This design was run with modified .lib files in place of the original ASAP7 PDK's. Gate delays, capacitances and power were changed (see the excerpt below), so these are not the results of the original ASAP7. The PDK's .lef, .gds and wire RC files are unchanged.

`src/rtl/move_scheduler_if.sv`:
```
// Request/response bundle between the input sources, the game logic and move_scheduler.
interface move_scheduler_if;
  logic [3:0] btn_req;
  logic [3:0] pad_req;
  logic       pad_present;
  logic [3:0] dbg_req;
  logic       welcome_active;
  logic       frame_tick;
  logic       logic_done;
  logic [3:0] move_strobe;
  logic       move_is_debug;
  logic       start_game;
  logic       dropped;
  logic       timeout;
  logic       busy;
  logic [2:0] queue_count;

  modport master (
    output btn_req, pad_req, pad_present, dbg_req, welcome_active, frame_tick, logic_done,
    input  move_strobe, move_is_debug, start_game, dropped, timeout, busy, queue_count
  );

  modport slave (
    input  btn_req, pad_req, pad_present, dbg_req, welcome_active, frame_tick, logic_done,
    output move_strobe, move_is_debug, start_game, dropped, timeout, busy, queue_count
  );
endinterface

```
`src/rtl/move_scheduler.sv`:
```
// Edge-detects and arbitrates move requests, queues them, and issues one strobe per move
// with a completion wait and a frame-based holdoff.
module move_scheduler #(
  parameter int unsigned QUEUE_DEPTH    = 2,
  parameter int unsigned TIMEOUT_CYCLES = 4095,
  parameter int unsigned HOLDOFF_FRAMES = 1
) (
  input logic             clk,
  input logic             rst_n,
  move_scheduler_if.slave bus
);
  localparam int unsigned AW          = (QUEUE_DEPTH > 2) ? 2 : 1;
  localparam logic [11:0] TimeoutLast = 12'(TIMEOUT_CYCLES - 1);
  localparam logic [1:0]  HoldoffLoad = 2'(HOLDOFF_FRAMES);
  localparam logic [2:0]  DepthCount  = 3'(QUEUE_DEPTH);

  typedef enum logic [1:0] {StIdle, StWaitDone, StHoldoff} state_e;

  function automatic logic [1:0] lowest_idx(input logic [3:0] v);
    if (v[0]) return 2'd0;
    if (v[1]) return 2'd1;
    if (v[2]) return 2'd2;
    return 2'd3;
  endfunction

  function automatic logic more_than_one(input logic [3:0] v);
    return (v & (v - 4'd1)) != 4'd0;
  endfunction

  logic [3:0] btn_prev_q, pad_prev_q, pad_eff, btn_new, pad_new;
  logic       btn_any, pad_any, dbg_any;

  // An absent gamepad reads as released so its edge history restarts cleanly.
  assign pad_eff = bus.pad_present ? bus.pad_req : 4'b0000;
  assign btn_new = bus.btn_req & ~btn_prev_q;
  assign pad_new = pad_eff & ~pad_prev_q;
  assign btn_any = |btn_new;
  assign pad_any = |pad_new;
  assign dbg_any = |bus.dbg_req;

  logic       req_valid, lost, start_d;
  logic [2:0] req_entry;

  always_comb begin
    req_valid = 1'b0;
    req_entry = 3'b000;
    lost      = 1'b0;
    start_d   = bus.welcome_active && (btn_any || pad_any);
    if (dbg_any) begin
      req_valid = 1'b1;
      req_entry = {1'b1, lowest_idx(bus.dbg_req)};
      lost      = more_than_one(bus.dbg_req) || (!bus.welcome_active && (btn_any || pad_any));
    end else if (!bus.welcome_active && btn_any) begin
      req_valid = 1'b1;
      req_entry = {1'b0, lowest_idx(btn_new)};
      lost      = more_than_one(btn_new) || pad_any;
    end else if (!bus.welcome_active && pad_any) begin
      req_valid = 1'b1;
      req_entry = {1'b0, lowest_idx(pad_new)};
      lost      = more_than_one(pad_new);
    end
  end

  logic [2:0]    mem_q [QUEUE_DEPTH];
  logic [AW-1:0] wr_ptr_q, rd_ptr_q;
  logic [2:0]    count_q, count_d, head;
  logic          push, pop, full;
  state_e        state_q, state_d;

  assign head    = mem_q[rd_ptr_q];
  assign full    = (count_q == DepthCount);
  assign pop     = (state_q == StIdle) && (count_q != 3'd0);
  // A simultaneous pop frees the head slot, so a push into a full queue still fits.
  assign push    = req_valid && (!full || pop);
  assign count_d = count_q + {2'b00, push} - {2'b00, pop};

  always_ff @(posedge clk) begin
    if (push) mem_q[wr_ptr_q] <= req_entry;
  end

  logic [11:0] tcnt_q, tcnt_d;
  logic [1:0]  fcnt_q, fcnt_d;
  logic [3:0]  strobe_d;
  logic        is_debug_d, timeout_d, busy_d, dropped_d;

  always_comb begin
    state_d    = state_q;
    tcnt_d     = tcnt_q;
    fcnt_d     = fcnt_q;
    strobe_d   = 4'b0000;
    is_debug_d = 1'b0;
    timeout_d  = 1'b0;
    unique case (state_q)
      StIdle: begin
        if (pop) begin
          strobe_d   = 4'b0001 << head[1:0];
          is_debug_d = head[2];
          tcnt_d     = 12'd0;
          state_d    = StWaitDone;
        end
      end
      StWaitDone: begin
        if (bus.logic_done || (tcnt_q == TimeoutLast)) begin
          timeout_d = !bus.logic_done;
          fcnt_d    = HoldoffLoad;
          state_d   = (HoldoffLoad == 2'd0) ? StIdle : StHoldoff;
        end else begin
          tcnt_d = tcnt_q + 12'd1;
        end
      end
      StHoldoff: begin
        if (bus.frame_tick) begin
          fcnt_d = fcnt_q - 2'd1;
          if (fcnt_q == 2'd1) state_d = StIdle;
        end
      end
      default: state_d = StIdle;
    endcase
  end

  assign busy_d    = (state_d != StIdle) || (count_d != 3'd0);
  assign dropped_d = lost || (req_valid && !push);

  always_ff @(posedge clk) begin
    if (!rst_n) begin
      btn_prev_q        <= 4'b1111;
      pad_prev_q        <= 4'b1111;
      wr_ptr_q          <= '0;
      rd_ptr_q          <= '0;
      count_q           <= 3'd0;
      state_q           <= StIdle;
      tcnt_q            <= 12'd0;
      fcnt_q            <= 2'd0;
      bus.move_strobe   <= 4'b0000;
      bus.move_is_debug <= 1'b0;
      bus.start_game    <= 1'b0;
      bus.dropped       <= 1'b0;
      bus.timeout       <= 1'b0;
      bus.busy          <= 1'b0;
    end else begin
      btn_prev_q        <= bus.btn_req;
      pad_prev_q        <= pad_eff;
      if (push) wr_ptr_q <= wr_ptr_q + AW'(1);
      if (pop)  rd_ptr_q <= rd_ptr_q + AW'(1);
      count_q           <= count_d;
      state_q           <= state_d;
      tcnt_q            <= tcnt_d;
      fcnt_q            <= fcnt_d;
      bus.move_strobe   <= strobe_d;
      bus.move_is_debug <= is_debug_d;
      bus.start_game    <= start_d;
      bus.dropped       <= dropped_d;
      bus.timeout       <= timeout_d;
      bus.busy          <= busy_d;
    end
  end

  assign bus.queue_count = count_q;
endmodule

```
`src/flat_wrapper.sv`:
```
// flat-port wrapper written by rule: the top's interface ports become plain ports
module move_scheduler_flat 
#(
  parameter int unsigned QUEUE_DEPTH    = 2,
  parameter int unsigned TIMEOUT_CYCLES = 4095,
  parameter int unsigned HOLDOFF_FRAMES = 1
)
  (clk, rst_n, bus_btn_req, bus_pad_req, bus_pad_present, bus_dbg_req, bus_welcome_active, bus_frame_tick, bus_logic_done, bus_move_strobe, bus_move_is_debug, bus_start_game, bus_dropped, bus_timeout, bus_busy, bus_queue_count);
  move_scheduler_if bus_i ();
  input logic clk;
  input logic rst_n;
  input wire logic [$bits(bus_i.btn_req)-1:0] bus_btn_req;
  input wire logic [$bits(bus_i.pad_req)-1:0] bus_pad_req;
  input wire logic [$bits(bus_i.pad_present)-1:0] bus_pad_present;
  input wire logic [$bits(bus_i.dbg_req)-1:0] bus_dbg_req;
  input wire logic [$bits(bus_i.welcome_active)-1:0] bus_welcome_active;
  input wire logic [$bits(bus_i.frame_tick)-1:0] bus_frame_tick;
  input wire logic [$bits(bus_i.logic_done)-1:0] bus_logic_done;
  output wire logic [$bits(bus_i.move_strobe)-1:0] bus_move_strobe;
  output wire logic [$bits(bus_i.move_is_debug)-1:0] bus_move_is_debug;
  output wire logic [$bits(bus_i.start_game)-1:0] bus_start_game;
  output wire logic [$bits(bus_i.dropped)-1:0] bus_dropped;
  output wire logic [$bits(bus_i.timeout)-1:0] bus_timeout;
  output wire logic [$bits(bus_i.busy)-1:0] bus_busy;
  output wire logic [$bits(bus_i.queue_count)-1:0] bus_queue_count;
  assign bus_i.btn_req = bus_btn_req;
  assign bus_i.pad_req = bus_pad_req;
  assign bus_i.pad_present = bus_pad_present;
  assign bus_i.dbg_req = bus_dbg_req;
  assign bus_i.welcome_active = bus_welcome_active;
  assign bus_i.frame_tick = bus_frame_tick;
  assign bus_i.logic_done = bus_logic_done;
  assign bus_move_strobe = bus_i.move_strobe;
  assign bus_move_is_debug = bus_i.move_is_debug;
  assign bus_start_game = bus_i.start_game;
  assign bus_dropped = bus_i.dropped;
  assign bus_timeout = bus_i.timeout;
  assign bus_busy = bus_i.busy;
  assign bus_queue_count = bus_i.queue_count;
  move_scheduler #(.QUEUE_DEPTH(QUEUE_DEPTH), .TIMEOUT_CYCLES(TIMEOUT_CYCLES), .HOLDOFF_FRAMES(HOLDOFF_FRAMES)) u_core (.clk(clk), .rst_n(rst_n), .bus(bus_i));
endmodule
```
`config.mk`:
```
export PLATFORM = asap7
export DESIGN_NAME = move_scheduler_flat
export DESIGN_NICKNAME = d
export VERILOG_FILES = /design/src/rtl/move_scheduler_if.sv /design/src/rtl/move_scheduler.sv /design/src/flat_wrapper.sv
export SDC_FILE = /design/constraint.sdc
export NUM_CORES = 1
export LEC_CHECK = 0
export BUFFER_PORTS_ARGS = -buffer_cell BUFx3_ASAP7_75t_R
export CORE_MARGIN = 1
export CORE_UTILIZATION = 50
export CORNER = TC
export CTS_BUF_LIST = BUFx4_ASAP7_75t_R BUFx8_ASAP7_75t_R
export CTS_CLUSTER_DIAMETER = 50
export DETAILED_ROUTE_END_ITERATION = 8
export GPL_TIMING_DRIVEN = 0
export MAX_ROUTING_LAYER = M5
export PLACE_DENSITY_LB_ADDON = 0.08
export REMOVE_ABC_BUFFERS = 1
export SYNTH_ARGS = -nofsm -noshare
export SYNTH_HDL_FRONTEND = slang
export SYNTH_SLANG_ARGS = --single-unit
export TC_NLDM_LIB_FILES = /design/modified/asap7sc7p5t_AO_RVT_TT_nldm_211120.lib /design/modified/asap7sc7p5t_INVBUF_RVT_TT_nldm_220122.lib /design/modified/asap7sc7p5t_OA_RVT_TT_nldm_211120.lib /design/modified/asap7sc7p5t_SIMPLE_RVT_TT_nldm_211120.lib /design/modified/asap7sc7p5t_SEQ_RVT_TT_nldm_220123.lib
```
`constraint.sdc`:
```
# times in ps, capacitances in fF
create_clock -name clk -period 445 [get_ports clk]
set_input_delay 89 -clock clk [delete_from_list [all_inputs] [get_ports clk]]
set_output_delay 89 -clock clk [all_outputs]
set_load 1 [all_outputs]
```
`asap7_excerpts/config.mk`:
```
# From asap7/config.mk (excerpt)
# A value set with ?= is a default, which the design's own settings replace.
export DONT_USE_CELLS          = *x1p*_ASAP7* *xp*_ASAP7*
export DONT_USE_CELLS          += SDF* ICG*
export IO_PLACER_H             ?= M4
export IO_PLACER_V             ?= M5
export PLACE_DENSITY ?= 0.60
export MIN_ROUTING_LAYER       ?= M2
export MIN_CLK_ROUTING_LAYER   ?= M4
export MAX_ROUTING_LAYER       ?= M7
```
`asap7_excerpts/tech.lef`:
```
# From asap7/lef/asap7_tech_1x_201209.lef (excerpt)
LAYER M1
  TYPE ROUTING ;
  DIRECTION VERTICAL ;
  PITCH 0.036 ;
  WIDTH 0.018 ;
END M1
LAYER M2
  TYPE ROUTING ;
  DIRECTION HORIZONTAL ;
  WIDTH 0.018 ;
  PITCH 0.045 0.036 ;
END M2
LAYER M3
  TYPE ROUTING ;
  DIRECTION VERTICAL ;
  PITCH 0.036 ;
  WIDTH 0.018 ;
END M3
LAYER M4
  TYPE ROUTING ;
  DIRECTION HORIZONTAL ;
  PITCH 0.048 ;
  WIDTH 0.024 ;
END M4
LAYER M5
  TYPE ROUTING ;
  DIRECTION VERTICAL ;
  PITCH 0.048 ;
  WIDTH 0.024 ;
END M5
LAYER M6
  TYPE ROUTING ;
  DIRECTION HORIZONTAL ;
  PITCH 0.064 ;
  WIDTH 0.032 ;
END M6
LAYER M7
  TYPE ROUTING ;
  DIRECTION VERTICAL ;
  PITCH 0.064 ;
  WIDTH 0.032 ;
  TYPE ROUTING ;
  DIRECTION VERTICAL ;
END M7
# From asap7/lef/asap7sc7p5t_28_R_1x_220121a.lef (excerpt)
SITE asap7sc7p5t
  CLASS CORE ;
  SIZE 0.054 BY 0.270 ;
END asap7sc7p5t
```
`asap7_excerpts/setRC.tcl`:
```
# From asap7/setRC.tcl (excerpt)
# Resistance in kohm and capacitance in fF, per um of wire. Final timing uses extracted values instead.
set_layer_rc -layer M2 -resistance 4.62311E-02 -capacitance 1.84542E-01
set_layer_rc -layer M3 -resistance 3.63251E-02 -capacitance 1.53955E-01
set_layer_rc -layer M4 -resistance 2.03083E-02 -capacitance 1.89434E-01
set_layer_rc -layer M5 -resistance 1.93005E-02 -capacitance 1.71593E-01
set_layer_rc -layer M6 -resistance 1.18619E-02 -capacitance 1.76146E-01
set_layer_rc -layer M7 -resistance 1.25311E-02 -capacitance 1.47030E-01
set_wire_rc -signal -resistance 3.23151E-02 -capacitance 1.73323E-01
set_wire_rc -clock -resistance 5.13971E-02 -capacitance 1.44549E-01
```
`asap7_excerpts/modified/cells.lib`:
```
/* Modified .lib (not the original ASAP7 values) */
/* Excerpt of the modified library that the flow read. It holds, for a selection of cell families,
   the type with the most total area after synthesis of the first run. Some cells of the worst setup
   path after synthesis of the first run are included. Delay tables are given for some arcs of that
   path, cut to the rows and columns near its slews and loads. Where several tables fit an arc's
   edges, the slowest sets its delay; tables that set no delay on this path are left out. Further
   tables are examples, with their first few index points only. Units and nominal conditions, the
   same in each file, are given once. Other cells, attributes and tables are omitted. */
/* /design/modified/asap7sc7p5t_AO_RVT_TT_nldm_211120.lib (modified) */
library (asap7sc7p5t_AO_RVT_TT_nldm_211120) {
  delay_model : table_lookup;
  capacitive_load_unit (1,ff);
  leakage_power_unit : "1pW";
  time_unit : "1ps";
  voltage_unit : "1V";
  input_threshold_pct_fall : 50;
  input_threshold_pct_rise : 50;
  nom_voltage : 0.7;
  output_threshold_pct_fall : 50;
  output_threshold_pct_rise : 50;
  slew_lower_threshold_pct_fall : 10;
  slew_lower_threshold_pct_rise : 10;
  slew_upper_threshold_pct_fall : 90;
  slew_upper_threshold_pct_rise : 90;
  lu_table_template (delay_template_7x7_x1) {
    variable_1 : input_net_transition;
    variable_2 : total_output_net_capacitance;
  }
  cell (AO21x1_ASAP7_75t_R) {
    area : 0.08748;
    leakage_power () {
      value : 86.1464;
    }
    pin (Y) {
      direction : output;
      function : "(A1 * A2) + (B)";
      max_capacitance : 46.08;
      timing () {
        related_pin : "A1";
        timing_sense : positive_unate;
        timing_type : combinational;
        cell_rise (delay_template_7x7_x1) {
          index_1 ("5, 10, 20");
          index_2 ("0.72, 1.44, 2.88");
          values ( \
            "13.2945, 15.9039, 20.6454", \
            "14.1779, 16.786, 21.5232", \
            "15.8006, 18.4114, 23.1582" \
          );
        }
      }
    }
    pin (A1) {
      direction : input;
      capacitance : 0.478181;
      rise_capacitance : 0.478181;
      fall_capacitance : 0.470832;
    }
    pin (A2) {
      direction : input;
      capacitance : 0.490217;
      rise_capacitance : 0.490217;
      fall_capacitance : 0.489865;
    }
    pin (B) {
      direction : input;
      capacitance : 0.490834;
      rise_capacitance : 0.485479;
      fall_capacitance : 0.490834;
    }
  }
}
/* /design/modified/asap7sc7p5t_INVBUF_RVT_TT_nldm_220122.lib (modified) */
library (asap7sc7p5t_INVBUF_RVT_TT_nldm_211120) {
  lu_table_template (delay_template_7x7_x1) {
    variable_1 : input_net_transition;
    variable_2 : total_output_net_capacitance;
  }
  power_lut_template (power_template_7x7_x1) {
    variable_1 : input_transition_time;
    variable_2 : total_output_net_capacitance;
  }
  cell (BUFx2_ASAP7_75t_R) {
    area : 0.0729;
    leakage_power () {
      value : 109.141;
    }
    pin (Y) {
      direction : output;
      function : "A";
      max_capacitance : 92.16;
      timing () {
        related_pin : "A";
        timing_sense : positive_unate;
        timing_type : combinational;
        cell_rise (delay_template_7x7_x1) {
          index_1 ("5, 10, 20");
          index_2 ("1.44, 2.88");
          values ( \
            "15.9394, 19.0601", \
            "17.6125, 20.6677", \
            "20.6532, 23.729" \
          );
        }
      }
    }
    pin (A) {
      direction : input;
      capacitance : 0.614421;
      rise_capacitance : 0.614421;
      fall_capacitance : 0.614364;
    }
  }
  cell (INVx1_ASAP7_75t_R) {
    area : 0.04374;
    leakage_power () {
      value : 49.1124;
    }
    pin (Y) {
      direction : output;
      function : "!A";
      max_capacitance : 46.08;
      timing () {
        related_pin : "A";
        timing_sense : negative_unate;
        timing_type : combinational;
        cell_rise (delay_template_7x7_x1) {
          index_1 ("5, 10, 20");
          index_2 ("0.72, 1.44, 2.88");
          values ( \
            "6.49272, 9.25077, 14.641", \
            "8.1774, 10.9189, 16.2741", \
            "10.8976, 14.3525, 19.8947" \
          );
        }
      }
      internal_power () {
        related_pin : "A";
        rise_power (power_template_7x7_x1) {
          index_1 ("5, 10, 20");
          index_2 ("0.72, 1.44");
          values ( \
            "0.130086, 0.13349", \
            "0.124374, 0.127585", \
            "0.122371, 0.1244" \
          );
        }
      }
    }
    pin (A) {
      direction : input;
      capacitance : 0.669522;
      rise_capacitance : 0.669522;
      fall_capacitance : 0.669219;
    }
  }
}
/* /design/modified/asap7sc7p5t_OA_RVT_TT_nldm_211120.lib (modified) */
library (asap7sc7p5t_OA_RVT_TT_nldm_211120) {
  lu_table_template (delay_template_7x7_x1) {
    variable_1 : input_net_transition;
    variable_2 : total_output_net_capacitance;
  }
  cell (OA21x2_ASAP7_75t_R) {
    area : 0.10206;
    leakage_power () {
      value : 129.81;
    }
    pin (Y) {
      direction : output;
      function : "(A1 * B) + (A2 * B)";
      max_capacitance : 92.16;
      timing () {
        related_pin : "A2";
        timing_sense : positive_unate;
        timing_type : combinational;
        cell_fall (delay_template_7x7_x1) {
          index_1 ("5, 10");
          index_2 ("1.44, 2.88");
          values ( \
            "19.7122, 22.5784", \
            "20.8436, 23.7192" \
          );
        }
      }
    }
    pin (A1) {
      direction : input;
      capacitance : 0.504762;
      rise_capacitance : 0.497902;
      fall_capacitance : 0.504762;
    }
    pin (A2) {
      direction : input;
      capacitance : 0.532251;
      rise_capacitance : 0.531371;
      fall_capacitance : 0.532251;
    }
    pin (B) {
      direction : input;
      capacitance : 0.521115;
      rise_capacitance : 0.521115;
      fall_capacitance : 0.514251;
    }
  }
}
/* /design/modified/asap7sc7p5t_SIMPLE_RVT_TT_nldm_211120.lib (modified) */
library (asap7sc7p5t_SIMPLE_RVT_TT_nldm_211120) {
  lu_table_template (delay_template_7x7_x1) {
    variable_1 : input_net_transition;
    variable_2 : total_output_net_capacitance;
  }
  power_lut_template (power_template_7x7_x1) {
    variable_1 : input_transition_time;
    variable_2 : total_output_net_capacitance;
  }
  cell (AND2x2_ASAP7_75t_R) {
    area : 0.08748;
    leakage_power () {
      value : 95.863;
    }
    pin (Y) {
      direction : output;
      function : "(A * B)";
      max_capacitance : 92.16;
      timing () {
        related_pin : "B";
        timing_sense : positive_unate;
        timing_type : combinational;
        cell_rise (delay_template_7x7_x1) {
          index_1 ("5, 10");
          index_2 ("1.44, 2.88, 5.76");
          values ( \
            "18.9997, 22.5397, 28.7067", \
            "20.6212, 24.1545, 30.2995" \
          );
        }
      }
      internal_power () {
        related_pin : "B";
        rise_power (power_template_7x7_x1) {
          index_1 ("5, 10");
          index_2 ("1.44, 2.88, 5.76");
          values ( \
            "0.182101, 0.190345, 0.198787", \
            "0.178584, 0.186737, 0.195372" \
          );
        }
      }
    }
    pin (A) {
      direction : input;
      capacitance : 0.410827;
      rise_capacitance : 0.410827;
      fall_capacitance : 0.399588;
    }
    pin (B) {
      direction : input;
      capacitance : 0.447374;
      rise_capacitance : 0.447121;
      fall_capacitance : 0.447374;
    }
  }
  cell (FAx1_ASAP7_75t_R) {
    area : 0.20412;
    pin (CON) {
      direction : output;
      function : "(!A * !B) + (!A * !CI) + (!B * !CI)";
      max_capacitance : 46.08;
      timing () {
        related_pin : "CI";
        timing_sense : negative_unate;
        timing_type : combinational;
        when : "(!A * B)";
        cell_rise (delay_template_7x7_x1) {
          index_1 ("10, 20");
          index_2 ("0.72, 1.44");
          values ( \
            "26.2947, 33.8997", \
            "30.2483, 37.9675" \
          );
        }
      }
    }
    pin (SN) {
      direction : output;
      function : "(A * B * !CI) + (A * !B * CI) + (!A * B * CI) + (!A * !B * !CI)";
      max_capacitance : 46.08;
    }
    pin (A) {
      direction : input;
      capacitance : 1.46157;
      rise_capacitance : 1.45863;
      fall_capacitance : 1.46157;
    }
    pin (B) {
      direction : input;
      capacitance : 1.59737;
      rise_capacitance : 1.59669;
      fall_capacitance : 1.59737;
    }
    pin (CI) {
      direction : input;
      capacitance : 1.19557;
      rise_capacitance : 1.19384;
      fall_capacitance : 1.19557;
    }
  }
  cell (MAJx2_ASAP7_75t_R) {
    area : 0.13122;
    leakage_power () {
      value : 167.145;
    }
    pin (Y) {
      direction : output;
      function : "(A * B) + (A * C) + (B * C)";
      max_capacitance : 92.16;
    }
    pin (A) {
      direction : input;
      capacitance : 0.478094;
      rise_capacitance : 0.477803;
      fall_capacitance : 0.478094;
    }
    pin (B) {
      direction : input;
      capacitance : 0.902168;
      rise_capacitance : 0.895016;
      fall_capacitance : 0.902168;
    }
    pin (C) {
      direction : input;
      capacitance : 0.767208;
      rise_capacitance : 0.767208;
      fall_capacitance : 0.766542;
    }
  }
  cell (NAND2x1_ASAP7_75t_R) {
    area : 0.08748;
    leakage_power () {
      value : 47.4425;
    }
    pin (Y) {
      direction : output;
      function : "(!A) + (!B)";
      max_capacitance : 46.08;
      timing () {
        related_pin : "A";
        timing_sense : negative_unate;
        timing_type : combinational;
        cell_rise (delay_template_7x7_x1) {
          index_1 ("5, 10");
          index_2 ("0.72, 1.44");
          values ( \
            "15.3581, 19.7451", \
            "17.8969, 22.4279" \
          );
        }
      }
    }
    pin (A) {
      direction : input;
      capacitance : 0.881263;
      rise_capacitance : 0.881263;
      fall_capacitance : 0.849034;
    }
    pin (B) {
      direction : input;
      capacitance : 0.881395;
      rise_capacitance : 0.88007;
      fall_capacitance : 0.881395;
    }
  }
  cell (NOR2x1_ASAP7_75t_R) {
    area : 0.08748;
    leakage_power () {
      value : 44.3139;
    }
    pin (Y) {
      direction : output;
      function : "(!A * !B)";
      max_capacitance : 46.08;
    }
    pin (A) {
      direction : input;
      capacitance : 1.00136;
      rise_capacitance : 0.963743;
      fall_capacitance : 1.00136;
    }
    pin (B) {
      direction : input;
      capacitance : 1.01718;
      rise_capacitance : 1.01718;
      fall_capacitance : 1.01471;
    }
  }
  cell (NOR3x1_ASAP7_75t_R) {
    area : 0.16038;
    pin (Y) {
      direction : output;
      function : "(!A * !B * !C)";
      max_capacitance : 46.08;
      timing () {
        related_pin : "C";
        timing_sense : negative_unate;
        timing_type : combinational;
        cell_fall (delay_template_7x7_x1) {
          index_1 ("10, 20, 40");
          index_2 ("0.72, 1.44, 2.88");
          values ( \
            "18.6488, 22.2514, 29.2259", \
            "23.4382, 27.0746, 33.9209", \
            "31.5932, 36.0569, 43.851" \
          );
        }
      }
    }
    pin (A) {
      direction : input;
      capacitance : 1.31584;
      rise_capacitance : 1.31584;
      fall_capacitance : 1.31276;
    }
    pin (B) {
      direction : input;
      capacitance : 1.27821;
      rise_capacitance : 1.22697;
      fall_capacitance : 1.27821;
    }
    pin (C) {
      direction : input;
      capacitance : 1.2352;
      rise_capacitance : 1.17855;
      fall_capacitance : 1.2352;
    }
  }
  cell (OR3x1_ASAP7_75t_R) {
    area : 0.08748;
    leakage_power () {
      value : 72.1141;
    }
    pin (Y) {
      direction : output;
      function : "(A) + (B) + (C)";
      max_capacitance : 46.08;
      timing () {
        related_pin : "A";
        timing_sense : positive_unate;
        timing_type : combinational;
        cell_fall (delay_template_7x7_x1) {
          index_1 ("20, 40");
          index_2 ("0.72, 1.44, 2.88");
          values ( \
            "23.4282, 26.2619, 30.9338", \
            "27.7512, 30.649, 35.3714" \
          );
        }
      }
      timing () {
        related_pin : "C";
        timing_sense : positive_unate;
        timing_type : combinational;
        cell_fall (delay_template_7x7_x1) {
          index_1 ("5, 10, 20");
          index_2 ("0.72, 1.44");
          values ( \
            "22.0889, 24.9132", \
            "22.9685, 25.8099", \
            "24.6184, 27.4559" \
          );
        }
      }
    }
    pin (A) {
      direction : input;
      capacitance : 0.502783;
      rise_capacitance : 0.502783;
      fall_capacitance : 0.501;
    }
    pin (B) {
      direction : input;
      capacitance : 0.470103;
      rise_capacitance : 0.460482;
      fall_capacitance : 0.470103;
    }
    pin (C) {
      direction : input;
      capacitance : 0.470346;
      rise_capacitance : 0.459827;
      fall_capacitance : 0.470346;
    }
  }
  cell (XNOR2x2_ASAP7_75t_R) {
    area : 0.16038;
    leakage_power () {
      value : 205.787;
    }
    pin (Y) {
      direction : output;
      function : "(A * B) + (!A * !B)";
      max_capacitance : 92.16;
      timing () {
        related_pin : "B";
        timing_sense : positive_unate;
        timing_type : combinational;
        when : "A";
        cell_rise (delay_template_7x7_x1) {
          index_1 ("40, 80, 160");
          index_2 ("1.44, 2.88");
          values ( \
            "42.9244, 47.8674", \
            "53.4871, 58.5281", \
            "67.9789, 73.3223" \
          );
        }
      }
    }
    pin (A) {
      direction : input;
      capacitance : 1.01156;
      rise_capacitance : 1.00713;
      fall_capacitance : 1.01156;
    }
    pin (B) {
      direction : input;
      capacitance : 0.977962;
      rise_capacitance : 0.977962;
      fall_capacitance : 0.869201;
    }
  }
}
/* /design/modified/asap7sc7p5t_SEQ_RVT_TT_nldm_220123.lib (modified) */
library (asap7sc7p5t_SEQ_RVT_TT_nldm_220123) {
  lu_table_template (delay_template_7x7) {
    variable_1 : input_net_transition;
    variable_2 : total_output_net_capacitance;
  }
  power_lut_template (passive_power_template_7x1) {
    variable_1 : input_transition_time;
  }
  cell (DFFHQNx1_ASAP7_75t_R) {
    area : 0.2916;
    leakage_power () {
      value : 158.519;
    }
    pin (QN) {
      direction : output;
      function : "IQN";
      max_capacitance : 46.08;
      timing () {
        related_pin : "CLK";
        timing_sense : non_unate;
        timing_type : rising_edge;
        cell_rise (delay_template_7x7) {
          index_1 ("5, 10");
          index_2 ("0.72, 1.44");
          values ( \
            "57.6693, 63.663", \
            "59.7919, 65.7923" \
          );
        }
      }
    }
    pin (CLK) {
      direction : input;
      capacitance : 0.427262;
      rise_capacitance : 0.42702;
      fall_capacitance : 0.427262;
      internal_power () {
        when : "(!D * !QN)";
        fall_power (passive_power_template_7x1) {
          index_1 ("5, 10");
          values ( \
            "0.470546, 0.467732" \
          );
        }
      }
    }
    pin (D) {
      direction : input;
      capacitance : 0.50294;
      rise_capacitance : 0.50294;
      fall_capacitance : 0.500135;
    }
    ff (IQN,IQNN) {
      clocked_on : "CLK";
      next_state : "!D";
    }
  }
}
```
Results with the modified .lib:
== Word level (Yosys, flattened, before mapping) ==
Memory sizes are Yosys's and may differ from the RTL's. A register that Yosys moved wholly into a read port is not among the register bits.
Cells that the tools add are included.

* Add/sub/neg operators: 9
* Equal/unequal tests: 9
* Shift-type cells: 1
* Multiplexer cells: 79
* Bitwise gates (word level): 7
* Reductions and logical operators: 34

{| class="wikitable"
|+ Operator list
! cell !! number
|-
| $mux 2 || 25
|-
| $mux 1 || 46
|-
| $mux 12 || 2
|-
| $pmux 12 s2 || 1
|-
| $and 4x4->4 || 5
|-
| $add 12x1->12 const B || 1
|-
| $eq 12x12->1 const B || 1
|-
| $reduce_and 3->1 || 4
|-
| $reduce_bool 4->1 || 3
|-
| $reduce_or 4->1 || 3
|-
| $sub 4x1->4 const B || 3
|-
| $not 4->4 || 2
|-
| $logic_and 1x1->1 || 7
|-
| $logic_or 1x1->1 || 7
|-
| $mux 3 || 2
|-
| $pmux 2 s3 || 1
|-
| $reduce_bool 2->1 || 3
|-
| $reduce_bool 3->1 || 2
|-
| $eq 2x1->1 const B || 2
|-
| $logic_not 1->1 || 4
|-
| $mux 4 || 1
|-
| $ne 2x1->1 const B || 2
|-
| $ne 2x2->1 const B || 2
|-
| $pmux 2 s2 || 1
|-
| other kinds (8) || 9
|}

* Bits in registers: 38
* RAM bits: 6
* Bits of input ports: 18
* Output and inout bits: 12
* Memories: 1

{| class="wikitable"
|+ Memories
! name !! words !! bits a word !! rd ports !! clocked after memory_dff !! write ports !! RTL line !! source
|-
| u_core.mem_q || 2 || 3 || 1 || 1 || 1 || move_scheduler.sv:64 || <nowiki>logic [2:0] mem_q [QUEUE_DEPTH];</nowiki>
|}

== Longest topological paths before layout ==
Gate-level depths: netlist of the first run.

* Word-level depth: 22
* Gate-level depth with buffers: 11
* Gate-level depth less buffers: 11

== Worst setup path before layout of the first run ==
OpenSTA, ideal clock, no wires.

* Kind: input -> register
* Start: input port bus_btn_req[2]
* End: register u_core.bus.busy (netlist name)
* Setup time: 6.5 ps
* Data arrival time: 372.8 ps
* Slack: 65.8 ps
* Cell stages on the path: 10
* Cells stage by stage: AND2x2 -> OR3x1 -> NOR3x1 -> OR3x1 -> FAx1 -> XNOR2x2 -> XNOR2x2 -> OR3x1 -> OR3x1 -> OA21x2

* Word-level cells in the longest chain between the ends: 10

{| class="wikitable"
|+ RTL lines
! item !! RTL line !! source
|-
| from (decl) || flat_wrapper.sv:12 || <nowiki>input wire logic [$bits(bus_i.btn_req)-1:0] bus_btn_req;</nowiki>
|-
| $and 4x4->4 || move_scheduler.sv:35 || <nowiki>assign btn_new = bus.btn_req & ~btn_prev_q;</nowiki>
|-
| $reduce_or 4->1 || move_scheduler.sv:37 || <nowiki>assign btn_any = |btn_new;</nowiki>
|-
| $logic_and 1x1->1 || move_scheduler.sv:53 || <nowiki>end else if (!bus.welcome_active && btn_any) begin</nowiki>
|-
| $mux 1 || move_scheduler.sv:53 ||
|-
| $mux 1 || move_scheduler.sv:49 || <nowiki>if (dbg_any) begin</nowiki>
|-
| $logic_and 1x1->1 || move_scheduler.sv:74 || <nowiki>assign push = req_valid && (!full || pop);</nowiki>
|-
| $add 3x1->3 || move_scheduler.sv:75 || <nowiki>assign count_d = count_q + {2'b00, push} - {2'b00, pop};</nowiki>
|-
| $sub 3x1->3 || move_scheduler.sv:75 ||
|-
| $reduce_bool 3->1 || move_scheduler.sv:121 || <nowiki>assign busy_d = (state_d != StIdle) || (count_d != 3'd0);</nowiki>
|-
| $logic_or 1x1->1 || move_scheduler.sv:121 ||
|}

No other way between the ends.
A chain may end at the register's enable or synchronous reset.

== Worst setup path after layout of the first run ==
* Start: register u_core.state_q[0]
* End: register u_core.bus.busy (netlist name)

* Word-level cells in the longest chain between the ends: 8
* Elaborated cells on any way between the ends: 16
* Classes of those cells: add/sub: 2; eq/ne: 2; mux: 5; reduce/logical: 7

{| class="wikitable"
|+ RTL lines
! item !! RTL line !! source
|-
| from (decl) || move_scheduler.sv:68 || <nowiki>state_e state_q, state_d;</nowiki>
|-
| from (signal assigned) || move_scheduler.sv:131 || <nowiki>state_q <= StIdle;</nowiki>
|-
| from (signal assigned) || move_scheduler.sv:146 || <nowiki>state_q <= state_d;</nowiki>
|-
| $logic_not 2->1 || move_scheduler.sv:72, move_scheduler.sv:93 ||
|-
| $logic_and 1x1->1 || move_scheduler.sv:72 || <nowiki>assign pop = (state_q == StIdle) && (count_q != 3'd0);</nowiki>
|-
| $logic_or 1x1->1 || move_scheduler.sv:74 ||
|-
| $logic_and 1x1->1 || move_scheduler.sv:74 ||
|-
| $add 3x1->3 || move_scheduler.sv:75 ||
|-
| $sub 3x1->3 || move_scheduler.sv:75 ||
|-
| $reduce_bool 3->1 || move_scheduler.sv:121 ||
|-
| $logic_or 1x1->1 * || move_scheduler.sv:121 ||
|}

Mark *: on every way between the ends. The rest lies on a longest branch, timed or not.

== Cells and area after synthesis of the first run, for the excerpt's cell types ==
{| class="wikitable"
|+ Instances and area
! cell type !! number !! area of all instances (µm²)
|-
| DFFHQNx1 || 45 || 13.122
|-
| INVx1 || 39 || 1.706
|-
| AND2x2 || 18 || 1.575
|-
| AO21x1 || 17 || 1.487
|-
| OA21x2 || 13 || 1.327
|-
| NOR2x1 || 13 || 1.137
|-
| OR3x1 || 13 || 1.137
|-
| NAND2x1 || 12 || 1.050
|-
| BUFx2 || 11 || 0.802
|-
| XNOR2x2 || 5 || 0.802
|-
| MAJx2 || 2 || 0.262
|-
| FAx1 || 1 || 0.204
|-
| NOR3x1 || 1 || 0.160
|-
| types not in the excerpt (17) || 69 || 7.786
|-
| all cells || 259 || 32.557
|}

== Worst setup path after synthesis of the first run, arc by arc ==
OpenSTA, ideal clock, no wires.

* Kind: input -> register
* Input arrival: 89.0 ps

{| class="wikitable"
|+ Arcs
! cell type !! pins !! edge in and out !! input transition (ps) !! load capacitance (fF) !! arc delay (ps)
|-
| AND2x2 || B -> Y || rise -> rise || 0.0 || 2.77 || 20.7
|-
| OR3x1 || B -> Y || rise -> rise || 17.2 || 2.69 || 20.5
|-
| NOR3x1 || C -> Y || rise -> fall || 21.0 || 1.97 || 30.1
|-
| OR3x1 || A -> Y || fall -> fall || 34.9 || 1.20 || 28.6
|-
| FAx1 || CI -> CON || fall -> rise || 12.4 || 0.98 || 30.0
|-
| XNOR2x2 || B -> Y || rise -> rise || 52.2 || 0.98 || 44.6
|-
| XNOR2x2 || B -> Y || rise -> fall || 15.1 || 0.92 || 46.3
|-
| OR3x1 || C -> Y || fall -> fall || 13.3 || 0.47 || 22.5
|-
| OR3x1 || C -> Y || fall -> fall || 8.8 || 0.53 || 22.0
|-
| OA21x2 || A2 -> Y || fall -> fall || 8.5 || 0.50 || 18.6
|}

* Data arrival time: 372.8 ps
* Required time: 438.5 ps
* Slack: 65.8 ps

Results with the modified .lib:
==> results of run 1 <==
## worst max-delay path: stages (launching register included)
cell      delay (ps)
DFFHQNx1          79
NAND2x1           45
AOI21x1           21
NAND2x1           26
OA21x2            24
OR3x1             15
FAx1              24
XNOR2x2           47
XNOR2x2           47
OR3x1             23
OR3x1             22
OA21x2            19
## placed cells by master (no fill, tap or decap), drive strengths merged, types with 4 or more instances in the layout
master / instances
NAND2: 12
OA21: 13
OR3: 13
XNOR2: 7
AO21: 17
BUF: 37
AOI21: 4
AND3: 14
AO32: 5
OR2: 6
INV: 42
AND4: 6
DFFHQN: 45
OR4: 5
OA211: 10
NOR2: 13
AND2: 19
## logic make-up after synthesis
group | after synthesis | share of synthesized area, %
adder cells (fa/ha/maj) | 3 | 1.43
flip-flops | 45 | 40.3
buffers and inverters | 52 | 8.60
XOR/XNOR | 7 | 3.54
AO/OA/AOI/OAI | 60 | 20.2
AND/OR/NAND/NOR | 92 | 25.9
## synth_stat cells
library cell	count	area, sq um
AND5x1	2	0.233
BUFx2	11	0.802
AO22x1	3	0.394
OR5x1	1	0.117
NOR2x1	13	1.14
AO222x2	1	0.175
XNOR2x1	2	0.350
AOI21x1	4	0.467
OR4x1	5	0.510
AND2x2	18	1.57
AOI211x1	2	0.350
AO32x1	5	0.583
MAJx2	2	0.262
OA211x2	10	1.17
AO221x1	2	0.292
OR2x2	6	0.525
AND3x1	14	1.22
OAI21x1	3	0.350
AND2x4	1	0.146
FAx1	1	0.204
INVx1	39	1.71
OR3x1	13	1.14
XNOR2x2	5	0.802
AO21x1	17	1.49
AND4x1	6	0.612
OA21x2	13	1.33
NOR3x1	1	0.160
NAND2x1	12	1.05
BUFx6f	2	0.292
DFFHQNx1	45	13.1
## flip-flops by register name (all words and copies together) (netlist names), 2 cells and up, named ones only
signal	flops
u_core.mem_q	6
u_core.fcnt_q	2
u_core.pad_prev_q	4
u_core.btn_prev_q	4
u_core.tcnt_q	12
u_core.bus.queue_count	3
u_core.state_q	2
u_core.bus.move_strobe	4
## power by group
part | internal, mW | switching (mW) | total, mW
logic | 0.105 | 0.0783 | 0.183
clock network | 0.0250 | 0.0389 | 0.0639
registers | 0.127 | 0.0145 | 0.142
total | 0.257 | 0.132 | 0.389
## final cells by class
| type | count | area [sq um] |
|---|---|---|
| Clock buffer | 5 | 0.510 |
| Inverter | 39 | 1.71 |
| Sequential cell | 45 | 13.1 |
| Timing Repair Buffer | 32 | 2.80 |
| Multi-Input combinational cell | 162 | 16.6 |
| Clock inverter | 3 | 0.233 |
| Fill cell | 368 | 25.9 |
| Tap cell | 58 | 1.69 |
## what timing repair did
item,CTS,global route
endpoints found under the setup margin,0,1
hold buffers,0,0
setup buffers,0,3
hold endpoints to repair,0,0
## stage by stage
| step | area [sq um] | power, mW | worst slack (ps) |
|---|---|---|---|
| after floorplan | 31.5 | 0.287 | 44.2 |
| after global placement | 35.7 | 0.319 | 20.5 |
| after detailed placement | 35.7 | 0.319 | 21.5 |
| after CTS | 36.4 | 0.381 | 17.9 |
| after global routing | 36.7 | 0.405 | 36.8 |
| final | 36.7 | 0.389 | 50.8 |
## path summary, 6_finish.rpt
kind | endpoint | slack [ps]
worst max register to register | u_core.bus.busy$_SDFF_PN0_ | 51
worst min register to register | u_core.mem_q[0][2]$_DFFE_PP_ | 73
worst min-delay path | u_core.pad_prev_q[3]$_SDFF_PN1_ | 43
worst max-delay path | u_core.bus.busy$_SDFF_PN0_ | 51
## per-layer routing
metal / vias up / global-route usage, % / routed length (um)
M4: 18 / 2.15 / 29
M6: 0 / - / 0
M3: 66 / 11.6 / 214
M2: 1121 / 14.5 / 213
M7: - / - / 0
M5: 0 / 2.20 / 16
M1: 923 / - / -
==> impl_results.md, run 1 <==
* Final setup viols at 0
* Post-CTS sizing at 0
* Worst Setup SP: u_core.state_q[0]$_SDFF_PN0_
* Synthesized flop and latch total at 45
* Final hold vios at 0
* Non-Filler Instances at 344
* Slew Viols, Final at 0
* Syn-to-layout area delta at 12.7%
* # rows at 29
* Crit path capture type: flip-flop
* Total number of vias at 2128
* Die Ht at 10.1 um
* Final period util at 88.6%
* Setup_tns at 0 ps
* Critical path launch point type: flip-flop
* Yosys warning count at 1
* First-pass GRT wire length at 821 um
* Post-synthesis cell area at 32.6 sq um
* Syn Area/Cell at 0.126 sq um
* Vias in the first global route at 2010
* Via-per-instance ratio at 6.19
* Leakage at 22.5 nW
* DP Wirelength at 355 um
* Boundary pin count at 30
* DR WL/cell at 1.38 um
* FF-to-FF Start: u_core.state_q[0]$_SDFF_PN0_
* DRC viols at 0
* Sink Count at 45
* Worst-Margin Slew at 75.6 ps
* Remaining global-route overflow at 0
* Gr usage total at 8.07%
* WP data arrival at 447 ps
* Maxcap violations at 0
* R2R cell count at 11
* CP required at 498 ps
* Buffers on Ports at 29
* Sequential area share after synthesis at 40.3%
* Initial Util at 52.0%
* Hold Path Depth at 2
* Die Wd at 10.1 um
* RD Place Congestion at 0.541
* Inst Count DP at 333
* Hold Startpoint: bus_pad_req[3]
* Clock Pin Slew Worst Setup and Hold Paths at 24 ps
* Diodes inserted at 0
* Total CTS buffers at 5
* DRT iter0 DRCs at 19
* Max Clock Freq at 2540 MHz
* Full die area at 101 sq um
* Clock latency at the later pin of the worst-skew pair at 54 ps
* Final core utilization at 58.6%
* CTS H-Tree Depth at 2
* Core ar. at 62.6 sq um
* Synth cell types at 30
* Rel. slew slack at 76.4%
* CP Max Fanout at 4
* HP Class: in -> reg
* Layout Nets at 304
* DRT Wirelength at 474 um
* Setup CP Type: reg -> reg
* RSZ-0062 raised after global routing: false
* Max rail drop VDD at 0.00269 V
* Cell count after synthesis at 259
* Clock skew at 3.39 ps
* Clock Tree Root: BUFx4
* Power Density at 10600 mW/mm^2
* Pre-antenna DRT Iters at 2
* Worst hold slack at 43.4 ps
* Largest net degree at the start of global routing at 27
* Minimum clock period at 394 ps
* Clock Path Buffers at 2
* CTS tree: done
* Share of layout cells above drive strength 1 at 33.6%
* DRT antenna net count at 0
* Status: finished, final reports clean
No activity file was read; power rests on OpenSTA's default activity.
==> inputs of run 2 (changes only) <==
Settings changed: CORE_UTILIZATION 50 to 60.
Results with the modified .lib:
==> run 2 against run 1 <==
Die area fell by 13%. Critical endpoint unchanged. Worst hold slack improved by 3.3 ps. Count of clock-buffer cells in the layout did not move. Sequential power barely moved. Largest power group unchanged. Final cell count fell by 3.2%. First-iteration DRC count rose to 2.7 times the previous value. Register-to-register slack got worse by 35 ps. Non-clock buffer count fell by 3. Fmax fell by 8.1%. Highest routed layer unchanged.
==> impl_results.md, run 2 (same netlist as run 1, synthesis figures left out) <==
* DRC viols at 0 (unchanged)
* Final core utilization at 70.5% (+12 points)
* M3 wire length at 233 um (+8.9%)
* Clock Pin Slew Worst Setup and Hold Paths at 21 ps (-3 ps)
* Uppermost layer routed: M5
* Rel. slew slack at 74.2% (-2.2 points)
* Clk network pwr share at 14.9% (-1.5 points)
* Filler instances at 292 (-21%)
* Diodes inserted at 0 (unchanged)
* Final period util at 96.4% (+7.8 points)
* Boundary pin count at 30 (unchanged)
* Final hold vios at 0 (unchanged)
* Sink Count at 45 (unchanged)
* Pwr Total at 0.372 mW (-4.3%)
* Layout Nets at 301 (-0.99%)
* Clock latency at the later pin of the worst-skew pair at 51 ps (-2 ps)
* DR WL/cell at 1.42 um (+3.1%)
* Vias in the first global route at 1982 (-1.4%)
* Pre-antenna DRT Iters at 4 (+2)
* DRT antenna net count at 0 (unchanged)
* Worst-Margin Slew at 82.7 ps (+7.16 ps)
* Die Wd at 9.37 um (-7.0%)
* Buffers on Ports at 29 (unchanged)
* Syn-to-layout area delta at 10.8%
* Biggest regs: u_core.tcnt_q: 12 flops, u_core.mem_q: 6 flops
* Largest register by flop count: u_core.tcnt_q
* Max rail drop VDD at 0.00245 V (-8.9%)
* Full die area at 87.7 sq um (-13%)
* Clock skew at 2.95 ps (-0.441 ps)
* Share of layout cells above drive strength 1 at 32.4% (-1.2 points)
* Max FFs per register at 12 (unchanged)
* Commonest non-fill, non-tap cells in the layout: 45 x DFFHQNx1, 39 x INVx1, 29 x BUFx3, 18 x AND2x2, 17 x AO21x1
* Minimum clock period at 429 ps (+34.8 ps)
* Core ar. at 51.2 sq um (-18%)
* Total CTS buffers at 5 (unchanged)
* Final instance area at 36.1 sq um (-1.7%)
* Postcts setup bufs at 0 (unchanged)
* M4 wire len at 32 um (+10%)
* Combinational Power Share at 46.8% (-0.3 points)
* Max Clock Freq at 2330 MHz (-8.1%)
* CP Max Fanout at 14 (+10)
* RD Place Congestion at 0.545 (+0.76%)
* DRT iter0 DRCs at 52 (+33)
* RSZ-0062 raised after global routing: false
* First-pass GRT wire length at 803 um (-2.2%)
* Largest net degree at the start of global routing at 27 (unchanged)
* Inst Count DP at 327 (-1.8%)
* CTS tree: done
* Setup CP Type: reg -> reg
* Total number of vias at 2111 (-0.80%)
* Maxcap violations at 0 (unchanged)
* Power Density at 10300 mW/mm^2 (-2.7%)
* Setup_tns at 0 ps (unchanged)
* Sw Share at 33.7% (-0.24 points)
* DP Wirelength at 359 um (+0.87%)
* Clock Tree Root: BUFx4
* Initial Util at 63.6% (+12 points)
* Via-per-instance ratio at 6.34 (+2.5%)
* Non-Filler Instances at 333 (-3.2%)
* CTS H-Tree Depth at 2 (unchanged)
* Leakage at 22.1 nW (-2.0%)
* Placed Area at 35.5 sq um (-0.49%)
* Gr usage total at 8.96% (+0.89 points)
* Final setup viols at 0 (unchanged)
* Slew Viols, Final at 0 (unchanged)
* Int Power at 0.247 mW (-4.0%)
* # rows at 26 (-10%)
* DRT Wirelength at 473 um (-0.21%)
* Crit path capture type: flip-flop
* Commonest non-fill, non-tap cell in the layout: DFFHQNx1
* Remaining global-route overflow at 0 (unchanged)
* Cts-stage hold buffer count at 0 (unchanged)
* Status: finished, final reports clean
* Clock Path Buffers at 2 (unchanged)
* Switch Pwr at 0.125 mW (-5.0%)
* HP Class: in -> reg
* Die Ht at 9.37 um (-7.0%)
* Critical path launch point type: flip-flop
* Post-CTS sizing at 0 (unchanged)
* WP data arrival at 480 ps (+33 ps)
* DRT M2 WL at 193 um (-9.4%)
* CP required at 496 ps (-2 ps)
* Sequential Power Share at 38.2% (+1.8 points)
-- run 2: power by group through the flow --
| stage | sequential [mW] | combinational [mW] | clock [mW] |
|---|---|---|---|
| floorplan | 0.144 | 0.143 | 0 |
| finish | 0.142 | 0.174 | 0.0556 |
| global placement | 0.146 | 0.172 | 0 |
| CTS | 0.142 | 0.174 | 0.0565 |
| detailed placement | 0.146 | 0.174 | 0 |
| global route | 0.143 | 0.182 | 0.0593 |
-- run 2: worst max-delay path, cell delays in order, from the launching register on --
cell	delay, ps
DFFHQNx1	79
NAND2x1	33
AOI21x1	48
NAND2x1	30
OA21x2	23
OR3x1	26
FAx1	31
XNOR2x2	45
XNOR2x2	47
OR3x1	23
OR3x1	22
OA21x2	19
-- run 2: area by class of cell --
type / instances / area (sq um) / area share [%]
inverters: 39 / 1.71 / 4.73
clock buffers: 5 / 0.510 / 1.41
multi-input cells: 162 / 16.6 / 46.1
clock inverters: 1 / 0.0583 / 0.162
repair buffers: 29 / 2.54 / 7.03
flip-flops and latches: 45 / 13.1 / 36.4
well taps: 52 / 1.52 / 4.20
-- run 2: path summary, 6_finish.rpt --
| kind | start | end | slack, ps | cells past startpoint |
|---|---|---|---|---|
| hold / removal | bus_pad_req[3] | u_core.pad_prev_q[3]$_SDFF_PN1_ | 47 | 2 |
| hold reg to reg | u_core.mem_q[0][2]$_DFFE_PP_ | u_core.mem_q[0][2]$_DFFE_PP_ | 73 | 2 |
| setup / recovery | u_core.state_q[1]$_SDFF_PN0_ | u_core.bus.busy$_SDFF_PN0_ | 16 | 11 |
| setup reg to reg | u_core.state_q[1]$_SDFF_PN0_ | u_core.bus.busy$_SDFF_PN0_ | 16 | 11 |
-- run 2: per-layer routing --
metal | GRT usage [%] | up-vias
M1 | - | 915
M6 | - | 0
M3 | 14.1 | 79
M4 | 2.20 | 20
M7 | - | -
M2 | 14.9 | 1097
M5 | 2.10 | 0
-- run 2: through the flow --
stage               hold WS [ps]  setup slack (ps)
detailed placement          73.1              20.6
finish                      46.7              16.0
global placement            72.0              24.2
floorplan                   70.0              44.2
global route                44.8              3.91
CTS                         45.9              16.8
==> inputs of run 3 (changes only) <==
Settings changed: CELL_PAD_IN_SITES_DETAIL_PLACEMENT from default to 0, CELL_PAD_IN_SITES_GLOBAL_PLACEMENT from default to 1, CORE_UTILIZATION 60 to 47.
Results with the modified .lib:
==> run 3 against run 2 <==
Worst hold slack worse by 1.9 ps. Die area grew 21%. Final area increased by 2.1%. Fmax grew 8.2%. Wire length up 2.3%. Count of clock-buffer cells in the layout grew 2. Clock power up 34%. Register-to-register slack improved by 33 ps.
==> impl_results.md, run 3 (same netlist as run 1, synthesis figures left out) <==
* Status: finished, final reports clean
* Slowest stage delay, CP at 80 ps (about the same)
* Sw Share at 32.4% (-1.3 points)
* DRC viols at 0 (unchanged)
* Post-CTS sizing at 0 (unchanged)
* Worst-Margin Slew at 79.1 ps (-3.58 ps)
* Layout Nets at 303 (+0.66%)
* Full die area at 107 sq um (+21%)
* Power Density at 10700 mW/mm^2 (+4.3%)
* Worst hold slack at 44.8 ps (-1.90 ps)
* Postcts setup bufs at 0 (unchanged)
* Total CTS buffers at 5 (unchanged)
* Clock latency at the later pin of the worst-skew pair at 53 ps (about the same)
* DR WL/cell at 1.40 um (-1.2%)
* Cts-stage hold buffer count at 0 (unchanged)
* Int Power at 0.268 mW (+8.5%)
* First-pass GRT wire length at 832 um (+3.6%)
* Clock skew at 3.31 ps (+0.361 ps)
* DP Wirelength at 364 um (+1.6%)
* Syn-to-layout area delta at 13.2%
* WP data arrival at 449 ps (-32 ps)
* HP Class: in -> reg
* Clock Tree Root: BUFx4
* # rows at 30 (+15%)
* WP buf/inv at 0 (unchanged)
* CP Max Fanout at 4 (-10)
* RD Place Congestion at 0.526 (-3.5%)
* Setup CP Type: reg -> reg
* Gr usage total at 7.55% (-1.4 points)
* Final period util at 89.1% (-7.3 points)
* Rel. slew slack at 75.3% (+1.1 points)
* Biggest regs: u_core.tcnt_q: 12 flops, u_core.mem_q: 6 flops
* Crit path max-delay family: simple AND/OR/NAND/NOR gates
* Setup_tns at 0 ps (unchanged)
* Sequential Power Share at 35.8% (-2.4 points)
* RSZ-0062 raised after global routing: false
* DRT Wirelength at 484 um (+2.3%)
* Initial Util at 48.6% (-15 points)
* Final hold vios at 0 (unchanged)
* Max rail drop VDD at 0.00271 V (+11%)
* Commonest non-fill, non-tap cell in the layout: DFFHQNx1
* Pre-antenna DRT Iters at 2 (-2)
* CP required at 497 ps (about the same)
* Critical path launch point type: flip-flop
* Via-per-instance ratio at 6.15 (-3.0%)
* DRT iter0 DRCs at 70 (+35%)
* Maxcap violations at 0 (unchanged)
* Critical path, cell by cell: NAND2x1 -> AOI21x1 -> NAND2x1 -> OA21x2 -> OR3x1 -> FAx1 -> XNOR2x2 -> XNOR2x2 -> OR3x1 -> OR3x1 -> OA21x2
* Filler instances at 380 (+30%)
* Largest register by flop count: u_core.tcnt_q
* Buffers on Ports at 29 (unchanged)
* Slew Viols, Final at 0 (unchanged)
* Remaining global-route overflow at 0 (unchanged)
* Leakage at 22.6 nW (+2.5%)
* Sink Count at 45 (unchanged)
* Max FFs per register at 12 (unchanged)
* Commonest non-fill, non-tap cells in the layout: 45 x DFFHQNx1, 39 x INVx1, 31 x BUFx3, 18 x AND2x2, 17 x AO21x1
* Boundary pin count at 30 (unchanged)
* Most used cell, CP: OR3x1
* Core ar. at 66.9 sq um (+31%)
* Die Ht at 10.3 um (+10%)
* Combinational Power Share at 45.4% (-1.4 points)
* Crit path capture type: flip-flop
* Clock Path Buffers at 2 (unchanged)
* Minimum clock period at 396 ps (-32.6 ps)
* Critical path's slowest cell: DFFHQNx1
* Final setup viols at 0 (unchanged)
* Diodes inserted at 0 (unchanged)
* Largest net degree at the start of global routing at 27 (unchanged)
* Vias in the first global route at 2017 (+1.8%)
* Clk network pwr share at 18.8% (+3.9 points)
* Switch Pwr at 0.128 mW (+2.3%)
* Max Clock Freq at 2520 MHz (+8.2%)
* Clock Pin Slew Worst Setup and Hold Paths at 23 ps (about the same)
* CTS tree: done
* Total number of vias at 2122 (+0.52%)
* DRT antenna net count at 0 (unchanged)
* Share of layout cells above drive strength 1 at 33.3% (+0.95 points)
* Die Wd at 10.3 um (+10%)
* CTS H-Tree Depth at 2 (unchanged)
[run 3: cell count changes in the layout (fill, tap and decap cells not counted), sizes merged]
cell,previous run,this run
BUF,34,38
[run 3: final timing paths]
check	startpoint	to	slack, ps	depth (start not counted)
min	bus_pad_req[3]	u_core.pad_prev_q[3]$_SDFF_PN1_	45	2
min reg2reg	u_core.mem_q[0][2]$_DFFE_PP_	u_core.mem_q[0][2]$_DFFE_PP_	71	2
max	u_core.state_q[1]$_SDFF_PN0_	u_core.bus.busy$_SDFF_PN0_	49	11
max reg2reg	u_core.state_q[1]$_SDFF_PN0_	u_core.bus.busy$_SDFF_PN0_	49	11
[run 3: worst reg2reg max path: cells and delay by family, from the launching register on]
family,cells,stage delay (ps)
fa+ha+maj,1,33
flops,1,80
xor+xnor,2,93
simple gates,5,126
compound gates,3,64
[run 3: area by class of cell]
class / instances / area [sq um] / share of cell area, %
Inverter: 39 / 1.71 / 4.63
Sequential cell: 45 / 13.1 / 35.6
Timing Repair Buffer: 31 / 2.71 / 7.36
Multi-Input combinational cell: 162 / 16.6 / 45.2
Clock inverter: 1 / 0.0583 / 0.158
Tap cell: 60 / 1.75 / 4.75
Clock buffer: 7 / 0.860 / 2.33
[run 3: through the flow]
| stage | total power, mW | instance area, sq um | setup slack, ps | cells | util, % |
|---|---|---|---|---|---|
| floorplan | 0.287 | 31.5 | 44.2 | 246 | - |
| global placement | 0.320 | 35.8 | 18.5 | 335 | 53.4 |
| detailed placement | 0.320 | 35.8 | 16.2 | 335 | 53.4 |
| CTS | 0.393 | 36.7 | 12.5 | 343 | 54.8 |
| global route | 0.411 | 36.8 | 32.3 | 345 | 55.1 |
| finish | 0.396 | 36.8 | 48.6 | 345 | 55.1 |
[run 3: power by group through the flow]
stage               Combinational, mW  Clock (mW)  Sequential [mW]
global placement                0.174           0            0.146
global route                    0.188      0.0795            0.143
floorplan                       0.143           0            0.144
CTS                             0.175      0.0762            0.142
detailed placement              0.174           0            0.146
finish                          0.180      0.0745            0.142
[run 3: routing by layer]
| metal | vias up | wire [um] | GRT usage, % | share of wire [%] |
|---|---|---|---|---|
| M1 | 922 | - | - | - |
| M2 | 1126 | 225 | 13.5 | 46 |
| M3 | 55 | 224 | 11.0 | 46 |
| M4 | 19 | 19 | 2.17 | 3.9 |
| M5 | 0 | 14 | 1.56 | 2.9 |
| M6 | 0 | 0 | - | 0 |
| M7 | - | 0 | - | 0 |
